<file path="src/rtl/seg_scan_counter.sv">
// Debounced two-button BCD event counter (0000-9999) time-multiplexed onto a nibble bus with active-low anodes.
// Latency: count updates DEB_CYCLES+3 cycles after a stable press; display outputs are registered one cycle behind index/count.
// Backpressure: none; button presses while en=0 are dropped, and the scan runs freely.
module seg_scan_counter #(
    parameter int SCAN_DIV   = 50000,
    parameter int DEB_CYCLES = 20
) (
    input  logic        clk,
    input  logic        rst_n,
    input  logic        btn_inc,
    input  logic        btn_clr,
    input  logic        en,
    output logic [3:0]  nibble,
    output logic [3:0]  digit_n,
    output logic        dp,
    output logic [15:0] count,
    output logic        ovf
);
    localparam int DW  = $clog2(DEB_CYCLES + 1);
    localparam int SDW = (SCAN_DIV > 1) ? $clog2(SCAN_DIV) : 1;

    // Index 0 is the increment button, index 1 is the clear button.
    logic [1:0]    sync1, sync2, stb, stb_d, hold;
    logic [1:0]    warm;
    logic [DW-1:0] dcnt [2];
    logic          inc_p, clr_p;

    always_ff @(posedge clk or negedge rst_n) begin
        if (!rst_n) begin
            sync1 <= '0;
            sync2 <= '0;
            stb   <= '0;
            stb_d <= '0;
            warm  <= '0;
            hold  <= 2'b11;
            for (int b = 0; b < 2; b++) dcnt[b] <= '0;
        end else begin
            sync1 <= {btn_clr, btn_inc};
            sync2 <= sync1;
            stb_d <= stb;
            warm  <= {warm[0], 1'b1};
            for (int b = 0; b < 2; b++) begin
                if (sync2[b] != stb[b]) begin
                    if (dcnt[b] == DW'(DEB_CYCLES)) begin
                        stb[b]  <= sync2[b];
                        dcnt[b] <= '0;
                    end else begin
                        dcnt[b] <= dcnt[b] + 1'b1;
                    end
                end else begin
                    dcnt[b] <= '0;
                end
                // A button held across reset stays muted until it is seen released.
                if (warm[1] && !sync2[b]) hold[b] <= 1'b0;
            end
        end
    end

    assign inc_p = stb[0] & ~stb_d[0] & ~hold[0];
    assign clr_p = stb[1] & ~stb_d[1] & ~hold[1];

    logic [15:0] count_q, count_nxt, inc_val;
    logic        ovf_q, ovf_nxt, wrap;

    always_comb begin
        inc_val = count_q;
        wrap    = 1'b1;
        for (int i = 0; i < 4; i++) begin
            if (wrap) begin
                if (count_q[i*4 +: 4] == 4'd9) begin
                    inc_val[i*4 +: 4] = 4'd0;
                end else begin
                    inc_val[i*4 +: 4] = count_q[i*4 +: 4] + 4'd1;
                    wrap = 1'b0;
                end
            end
        end
    end

    always_comb begin
        count_nxt = count_q;
        ovf_nxt   = 1'b0;
        if (clr_p) begin
            count_nxt = 16'h0000;
        end else if (inc_p && en) begin
            count_nxt = inc_val;
            ovf_nxt   = wrap;
        end
    end

    always_ff @(posedge clk or negedge rst_n) begin
        if (!rst_n) begin
            count_q <= 16'h0000;
            ovf_q   <= 1'b0;
        end else begin
            count_q <= count_nxt;
            ovf_q   <= ovf_nxt;
        end
    end

    logic [SDW-1:0] div;
    logic [1:0]     idx;
    logic [3:0]     dsel;
    logic           blank;

    always_ff @(posedge clk or negedge rst_n) begin
        if (!rst_n) begin
            div <= '0;
            idx <= 2'd0;
        end else if (div == SDW'(SCAN_DIV - 1)) begin
            div <= '0;
            idx <= idx + 2'd1;
        end else begin
            div <= div + 1'b1;
        end
    end

    // Blank a slot when its digit and every digit above it are zero; slot 0 always shows.
    assign dsel  = count_q[{idx, 2'b00} +: 4];
    assign blank = (idx != 2'd0) && ((count_q >> {idx, 2'b00}) == 16'h0000);

    always_ff @(posedge clk or negedge rst_n) begin
        if (!rst_n) begin
            digit_n <= 4'b1110;
            nibble  <= 4'h0;
            dp      <= 1'b1;
        end else begin
            digit_n <= blank ? 4'b1111 : ~(4'b0001 << idx);
            nibble  <= blank ? 4'h0 : dsel;
            dp      <= ~((idx == 2'd0) && !en);
        end
    end

    assign count = count_q;
    assign ovf   = ovf_q;
endmodule

</file>
<file path="config.mk">
export PLATFORM = ihp-sg13g2
export DESIGN_NAME = seg_scan_counter
export DESIGN_NICKNAME = d
export VERILOG_FILES = /design/src/rtl/seg_scan_counter.sv
export SDC_FILE = /design/constraint.sdc
export NUM_CORES = 1
export LEC_CHECK = 0
export ABC_AREA = 1
export BUFFER_PORTS_ARGS = -buffer_cell sg13g2_buf_2
export CAP_MARGIN = 25
export CORE_ASPECT_RATIO = 1.5
export CORE_MARGIN = 22
export CORE_UTILIZATION = 53
export CTS_BUF_LIST = sg13g2_buf_2
export DETAILED_ROUTE_END_ITERATION = 8
export PLACE_DENSITY = 0.87
export SYNTH_ARGS = -nofsm -noshare
export SYNTH_HDL_FRONTEND = slang
export SYNTH_SLANG_ARGS = --single-unit
</file>
<file path="constraint.sdc">
create_clock -name clk -period 1.3 [get_ports clk]
set_input_delay 0.065 -clock clk [delete_from_list [all_inputs] [get_ports clk]]
set_output_delay 0.065 -clock clk [all_outputs]
set_load 0.01 [all_outputs]
</file>
==> results.yml, run 1 <==
layout:
  num_antenna_cells: 0
  finish.utilization: 0.630
  fill_cells: 474
  layout_common_cells: "72 x inv_1, 62 x dfrbpq_1, 50 x buf_2"
  syn2layout_area_growth_pct: 16.2
  multi_input_area_sq_um: 1860
  final_common_cell: "inv_1"
  layout.nets: 411
  drive_gt1_frac: 0.160
  regArea_sq_um: 3240
run_status:
  violations: "fanout limit"
  outcome: "complete, but fails checks"
clock_tree:
  cts_tree: "done"
  path_clk_slew_ns: 0.07
  numCtsBuffers: 17
  cts_root_buf: "buf_2"
  htree_levels: 4
  clk_path_buf_depth: 2
  cts_sinks: 66
  clock_latency_ns: 0.32
route:
  routed_wl_mm: 8.66
  viasPerCell: 5.78
  drc: 0
  ant_nets: 0
  wl_per_cell_um: 20.7
  vias: 2415
  drt_iter0_drc: 144
  detail_route.first_pass.iterations: 4
grt:
  grt_pass1_wl_mm: 14.1
  antenna_found_initial: 0
  grt_max_degree: 17
  grt_use_total: 0.0593
  first_global_vias: 2397
  grt_remaining_overflow: 0
power:
  seq_power_share: 0.770
  power.total_w: 0.00350
  leakagePower_nw: 265
  p_sw_w: 0.000506
  power.internal_w: 0.00300
  clkPwrFrac: 0.212
  switching_share: 0.144
  irDropWorstVdd_mv: 5.79
  power_density_nw_per_um2: 560
  power_frac_comb: 0.018
worst_setup_path:
  cpMaxStageDelayCell: "dfrbpq_2"
  worstPathMaxFanout: 3
  cpPeakStageDelay_ns: 0.21
  critPathKind: "flip-flop to flip-flop"
  crit_chain: "nand2_2 > nor3_2 > nand4_1 > nor3_2 > nand3_1 > nor3_2 > nand2_2 > nand2b_2 > nor2b_2"
  required_ns: 1.51
  end_kind: "flip-flop"
  crit_top_cell: "nor3_2"
  cp-start-kind: "flip-flop"
  crit_arrival_ns: 1.48
timing:
  finalMaxSlewViolations: 0
  worst_slack_ns: 0.0321
  worstMarginPinSlew_ns: 0.233
  hold_viol_final: 0
  holdWs_ns: 0.195
  maxSlewHeadroom: 0.907
  finalClockSkew_ns: 0.0113
  period_needed_ns: 1.27
  rsz0062_at_grt: "yes"
  fmax_mhz: 789
  period_share: 0.975
  finalSetupViolCount: 0
  drv_fanout: 1
yosys:
  ys_ff_latch: 66
  synth.distinct_cells: 27
  synth_area_leaders: "dfrbpq_1 60%, inv_1 5.9%, nor3_1 5.2%, nor2_1 4.9%, nand2_1 3.9%"
  synth.net_count: 324
  synth_top_area_cell: "dfrbpq_1"
  syn_area_per_cell_sq_um: 16.9
  ys_seq_area_frac: 0.601
  yosysTopAreaCellShare: 0.601
  netlist_area_sq_um: 5380
  ys.flop_type: "dfrbpq_1"
  postSynthCellCount: 319
  yosys_warnings: 1
floorplan:
  rows: 32
  core_area_sq_um: 9930
  die-area_sq_um: 21100
  taps: 0
  start_util: 0.542
  die_w_um: 126
  io_pins: 31
  die_y_um: 167
place:
  place_ws_ns: 0.0555
  place_hpwl_mm: 6.63
  portBuffers: 30
  gp_congestion: 0.489
run:
  drv_cap: 0
worst_hold_path:
  min_path_type: "flip-flop to flip-flop"
[critical path: cells and delay by family, from the launching register on]
family,cells,cell delay (ns)
simple gates,9,0.95
flops,1,0.21
[final timing paths]
check / slack, ns / endpoint / cells past startpoint / startpoint
worst min register to register: 0.19 / sync2[0] / 0 / sync1[0]
worst max-delay path: 0.03 / div[15] / 9 / div[0]
min in group asynchronous: 0.29 / dcnt[3] / 2 / rst_n
worst max register to register: 0.03 / div[15] / 9 / div[0]
worst min-delay path: 0.19 / sync2[0] / 0 / sync1[0]
max in group asynchronous: 0.53 / count[15] / 4 / rst_n
[kinds of logic (layout without fill, tap and decap cells)]
group                     after synthesis  in the layout  synth area share
DFF                                    66             66             0.601
xor gates and xnor gates               14             14            0.0377
buffers and inverters                  60            159            0.0613
AOI/OAI and AO/OA                      35             35            0.0620
muxes                                   2              2           0.00674
other                                   1              1           0.00135
and+or+nand+nor                       141            141             0.230
[layer usage]
metal | track usage | wire length, um | vias up
Metal5 | 0 | 0 | -
Metal4 | 0 | 504 | 0
Metal3 | 0.0761 | 3120 | 88
Metal2 | 0.173 | 5040 | 1052
Metal1 | - | - | 1275
[registers in the layout, summed over array words and instances, names as in the netlist]
name,count
idx,2
dcnt,10
sync1,2
hold,2
stb,2
stb_d,2
ovf,1
nibble,4
sync2,2
warm,2
div,16
count,16
digit_n,4
dp,1
[cell type report]
cell class / count / share of cell area
Clock buffer: 17 / 0.0247
Sequential cell: 66 / 0.518
Clock inverter: 14 / 0.0122
Multi-Input combinational cell: 192 / 0.297
Tie cell: 1 / 0.00116
Timing Repair Buffer: 70 / 0.0966
Inverter: 58 / 0.0505
[through the flow]
step	area [sq um]	cells	TNS, ns
2_1_floorplan	5390	319	-0.153
3_3_place_gp	5890	380	0
3_5_place_dp	5890	380	0
4_1_cts	6180	415	0
5_1_grt	6250	418	-0.106
6_report	6250	418	0
[Yosys cell counts (3+ instances only)]
cell / instances
a21oi_1: 12
nand2b_1: 4
nand2_1: 29
and3_1: 3
o21ai_1: 18
nor4_1: 7
inv_1: 58
nand3_1: 10
xnor2_1: 9
nor3_2: 3
nand4_1: 6
xor2_1: 5
nor2_1: 36
dfrbpq_1: 66
nor3_1: 31
and2_1: 3
a22oi_1: 3
[power by group through the flow]
stage | sequential (W) | clock (W) | combinational [W]
4_1_cts | 0.00270 | 0.000769 | 0.0000641
5_1_grt | 0.00269 | 0.000848 | 0.0000706
3_3_place_gp | 0.00274 | 0 | 0.0000537
2_1_floorplan | 0.00274 | 0 | 0.0000143
6_report | 0.00270 | 0.000743 | 0.0000640
3_5_place_dp | 0.00274 | 0 | 0.0000563
[timing repair]
| action | CTS | global route |
|---|---|---|
| setup buffers | 0 | 3 |
| setup endpoints to repair | 0 | 11 |
| resized for setup | 0 | 9 |
| hold endpoints to repair | 5 | 0 |
| hold buffers | 4 | 0 |
Note: power is estimated with default switching activity, not from simulation.
==> inputs of run 2 (changes only) <==
- CELL_PAD_IN_SITES_DETAIL_PLACEMENT: unset -> 1
- CELL_PAD_IN_SITES_GLOBAL_PLACEMENT: unset -> 1
- CORE_UTILIZATION: 53 -> 43
- PLACE_DENSITY: 0.87 -> 0.88
==> run 2 against run 1 <==
  * Via count grew 4.1%
  * Clock power grew 5.8%
  * Final cell count grew 2.4%
  * The run ends with fanout limit, setup timing unresolved
  * Fmax shrank 3.3%
  * Sequential cell count is the same
  * Hold slack lost 0.13 ns
  * Non-clock buffer count grew 9
  * Routed wire length grew 24%
==> results.yml, run 2 (synthesized netlist as in run 1, its figures left out) <==
run_status:
  outcome: "complete, but fails checks"
  violations: "fanout limit, setup timing"
timing:
  tns_ns: -0.0133
  hold_viol_final: 0
  holdWs_ns: 0.0685
  maxSlewHeadroom: 0.903
  finalSetupViolCount: 2
  worstMarginPinSlew_ns: 0.242
  rsz0062_at_grt: "yes"
  period_needed_ns: 1.31
  fmax_mhz: 762
  drv_fanout: 1
  finalClockSkew_ns: 0.0160
  worst_slack_ns: -0.0116
  period_share: 1.01
  finalMaxSlewViolations: 0
route:
  ant_nets: 0
  wl_per_cell_um: 25.1
  drc: 0
  routed_wl_mm: 10.8
  viasPerCell: 5.88
  detail_route.first_pass.iterations: 4
  vias: 2515
  drt_iter0_drc: 119
grt:
  grt_max_degree: 17
  antenna_found_initial: 0
  grt_pass1_wl_mm: 15.9
  first_global_vias: 2466
  grt_use_total: 0.0589
  grt_remaining_overflow: 0
clock_tree:
  clk_path_buf_depth: 2
  path_clk_slew_ns: 0.07
  clock_latency_ns: 0.33
  cts_sinks: 66
  htree_levels: 4
  numCtsBuffers: 17
  cts_root_buf: "buf_2"
  cts_tree: "done"
layout:
  layout_common_cells: "68 x inv_1, 63 x dfrbpq_1, 52 x buf_2"
  multi_input_area_sq_um: 1880
  final_common_cell: "inv_1"
  fill_cells: 865
  num_antenna_cells: 0
  syn2layout_area_growth_pct: 17.9
  drive_gt1_frac: 0.178
  finalInstanceArea_sq_um: 6350
  regArea_sq_um: 3240
  finish.utilization: 0.512
  layout.nets: 420
worst_setup_path:
  cpMaxStageDelayCell: "dfrbpq_2"
  reg2reg_from: "count[3]"
  cpPeakStageDelay_ns: 0.22
  end_kind: "flip-flop"
  crit_arrival_ns: 1.51
  r2r-end: "count[14]"
  crit_chain: "inv_2 > nor4_2 > nand2_1 > inv_1 > nor2_2 > nor2_2 > buf_2 > nand3_1 > o21ai_1"
  worstPathMaxFanout: 5
  cp_num_cells: 9
  critPathKind: "flip-flop to flip-flop"
  rr_worst_depth: 9
  cp-start-kind: "flip-flop"
  path_buf_inv: 3
  required_ns: 1.50
  regToRegSetupSlack_ns: -0.01
  crit_top_cell: "nor2_2"
  cp_top_family: "simple AND/OR/NAND/NOR gates"
floorplan:
  rows: 36
  die_y_um: 181
  io_pins: 31
  taps: 0
  start_util: 0.434
  die_w_um: 135
  die-area_sq_um: 24500
  core_area_sq_um: 12400
power:
  leakagePower_nw: 358
  irDropWorstVdd_mv: 7.39
  power.total_w: 0.00355
  power_density_nw_per_um2: 559
worst_hold_path:
  min_path_type: "primary input to asynchronous set/reset pin"
run:
  drv_cap: 0
place:
  placed_area_sq_um: 5880
  portBuffers: 30
  place_hpwl_mm: 7.81
  gp_congestion: 0.485
run 2: cell types whose count changed in the layout (fill, tap and decap cells not counted):
cell and change:
buf_1 +9, buf_2 +2, dfrbpq_1 +1, dfrbpq_2 -1, dlygate4sd3_1 -1, inv_1 -4, inv_2 +4, nor2_1 -2
nor2_2 +2, nor3_1 -2, nor3_2 +2
run 2: per-layer routing:
layer   track usage  wire length [um]  part of all wire  vias to the layer above
Metal5            0                 0                 0                        -
Metal4            0               558             0.052                        0
Metal2        0.176              6630              0.62                     1148
Metal3       0.0712              3570              0.33                       70
Metal1            -                 -                 -                     1297
run 2: layout make-up:
type,instances,area share
Inverter,58,0.0509
Tie cell,1,0.00114
Clock buffer,18,0.0257
Sequential cell,66,0.510
Multi-Input combinational cell,192,0.296
Timing Repair Buffer,79,0.104
Clock inverter,14,0.0120
run 2: worst max path at each step:
stage / start / to
2_1_floorplan: div[1] / div[15]
3_3_place_gp: count[3] / count[15]
3_5_place_dp: count[3] / count[15]
4_1_cts: div[1] / div[15]
5_1_grt: count[3] / count[15]
6_report: count[3] / count[14]
run 2: per-stage QoR:
step / setup slack (ns) / std cells
2_1_floorplan: -0.0968 / 319
3_3_place_gp: 0.0700 / 379
3_5_place_dp: 0.0271 / 379
4_1_cts: 0.0123 / 414
5_1_grt: -0.125 / 428
6_report: -0.0116 / 428
run 2: worst register-to-register path, stage by stage, from the launching register on:
cell and delay (ns):
dfrbpq_2 0.22, inv_2 0.05, nor4_2 0.17, nand2_1 0.12, inv_1 0.08, nor2_2 0.07, nor2_2 0.13, buf_2 0.12
nand3_1 0.10, o21ai_1 0.11
run 2: report_power, final:
group	internal, W	switching [W]
clock network	0.000301	0.000485
logic	0.0000224	0.0000442
registers	0.00269	0.00000812
run 2: timing repair:
item,4_1_cts,5_1_grt
endpoints found under the hold margin,3,0
endpoints found under the setup margin,1,14
setup buffers,0,14
resized for setup,1,16
pin swaps,0,5
hold buffers,3,0
==> inputs of run 3 (changes only) <==
- CORE_UTILIZATION: 43 -> 48
- PLACE_DENSITY: 0.88 -> 0.92
- clock period: 1.3 -> 1.25 ns (I/O delays scaled with it)
==> run 3 against run 2 <==
  * The flow still finishes with violations (fanout limit, setup timing)
  * Sequential power rose by 4%
  * Via count rose by 7.2%
  * Total power rose by 4.1%
  * Critical path type unchanged
  * Setup slack got worse by 0.083 ns
  * Utilization rose by 7.5 points
  * Combinational power rose by 5.0%
  * Routed wire length rose by 11%
  * First-iteration DRC count rose by 31%
  * Fmax fell by 2.4%
  * Hold slack improved by 0.13 ns
==> results.yml, run 3 (synthesized netlist as in run 1, its figures left out) <==
layout:
  final_common_cell: "inv_1"
  fill_cells: 747
  drive_gt1_frac: 0.222
  finish.utilization: 0.587
  regArea_sq_um: 3250
  layout.cells.non_filler: 436
  syn2layout_area_growth_pct: 20.4
  multi_input_area_sq_um: 1900
  layout.nets: 428
  layout_common_cells: "64 x inv_1, 58 x dfrbpq_1, 56 x buf_2"
  num_antenna_cells: 0
floorplan:
  taps: 0
  rows: 34
  start_util: 0.488
  die_y_um: 174
  die-area_sq_um: 22700
  io_pins: 31
  die_w_um: 130
  core_area_sq_um: 11000
worst_setup_path:
  worstPathMaxFanout: 3
  r2r-end: "div[15]"
  rr_worst_depth: 9
  required_ns: 1.44
  reg2reg_from: "div[1]"
  regToRegSetupSlack_ns: -0.09
  end_kind: "flip-flop"
  crit_arrival_ns: 1.54
  critPathKind: "flip-flop to flip-flop"
  cp-start-kind: "flip-flop"
power:
  power_density_nw_per_um2: 570
  leakagePower_nw: 266
  irDropWorstVdd_mv: 3.26
  power.total_w: 0.00369
route:
  routed_wl_mm: 11.9
  topRoutingLayerUsed: "Metal4"
  wl_metal2_mm: 6.88
  dr_wl_metal3_mm: 4.21
  ant_nets: 0
  drt_iter0_drc: 156
  vias: 2695
  drc: 0
  wl_per_cell_um: 27.3
  viasPerCell: 6.18
  wl_metal4_um: 798
  detail_route.first_pass.iterations: 4
grt:
  grt_max_degree: 17
  first_global_vias: 2614
  antenna_found_initial: 0
  grt_use_total: 0.0680
  grt_pass1_wl_mm: 17.3
  grt_remaining_overflow: 0
clock_tree:
  clock_latency_ns: 0.32
  cts_sinks: 66
  cts_tree: "done"
  path_clk_slew_ns: 0.06
  clk_path_buf_depth: 2
  cts_root_buf: "buf_2"
  htree_levels: 4
  numCtsBuffers: 17
run_status:
  violations: "fanout limit, setup timing"
  outcome: "complete, but fails checks"
timing:
  maxSlewHeadroom: 0.877
  period_needed_ns: 1.34
  worst_slack_ns: -0.0944
  rsz0062_at_grt: "yes"
  fmax_mhz: 744
  period_share: 1.08
  drv_fanout: 1
  worstMarginPinSlew_ns: 0.307
  finalClockSkew_ns: 0.0109
  finalSetupViolCount: 3
  finalMaxSlewViolations: 0
  hold_viol_final: 0
  tns_ns: -0.155
place:
  gp_congestion: 0.493
  place_hpwl_mm: 7.82
  portBuffers: 30
  place_inst: 384
worst_hold_path:
  min_path_type: "flip-flop to flip-flop"
  min_path_cells: 0
  hold_start: "sync1[0]"
  hold-path-endpoint: "sync2[0]"
run:
  drv_cap: 0
## run 3: per-layer routing
layer | vias to the layer above | GRT usage
Metal1 | 1311 | -
Metal2 | 1282 | 0.199
Metal3 | 102 | 0.0873
Metal4 | 0 | 0
Metal5 | - | 0
## run 3: area by class of cell
type,instances,share of cell area
clock buffers,18,0.0252
clock inverters,14,0.0118
inverters,58,0.0510
multi-input cells,192,0.294
flip-flops and latches,66,0.501
tie cells,1,0.00112
repair buffers,87,0.116
## run 3: what timing repair did
item	CTS	global route
hold buffers	4	0
pin swaps	4	13
setup buffers	8	11
endpoints found under the hold margin	8	0
gates resized for setup	8	26
endpoints found under the setup margin	9	19
## run 3: per-stage QoR
step	setup slack [ns]	instance area, sq um	hold slack (ns)
final	-0.0944	6480	0.199
after global routing	-0.210	6480	0.152
after CTS	-0.0718	6320	0.188
after detailed placement	-0.0592	5930	0.154
after global placement	0.0670	5930	0.154
after floorplan	-0.147	5390	0.0947
## run 3: worst max path at each step
stage	startpoint	to	slack [ns]	cells after the start
CTS	div[1]	div[15]	-0.07	9
detailed placement	div[1]	div[15]	-0.06	9
floorplan	div[1]	div[15]	-0.15	9
global placement	count[3]	count[15]	0.07	10
finish	div[1]	div[15]	-0.09	9
global route	div[1]	div[15]	-0.21	9
## run 3: power breakdown
group	total [W]	internal [W]	switching [W]
logic	0.0000699	0.0000254	0.0000444
clock network	0.000821	0.000313	0.000508
registers	0.00280	0.00280	0.00000885
## run 3: worst max-delay path, stage by stage, from the launching register on
cell and delay (ns):
dfrbpq_2 0.20, nand2_2 0.07, nor3_2 0.14, nand4_1 0.19, nor3_2 0.11, nand3_1 0.13
nor3_2 0.15, nand2_2 0.10, nand2b_2 0.05, nor2b_2 0.10
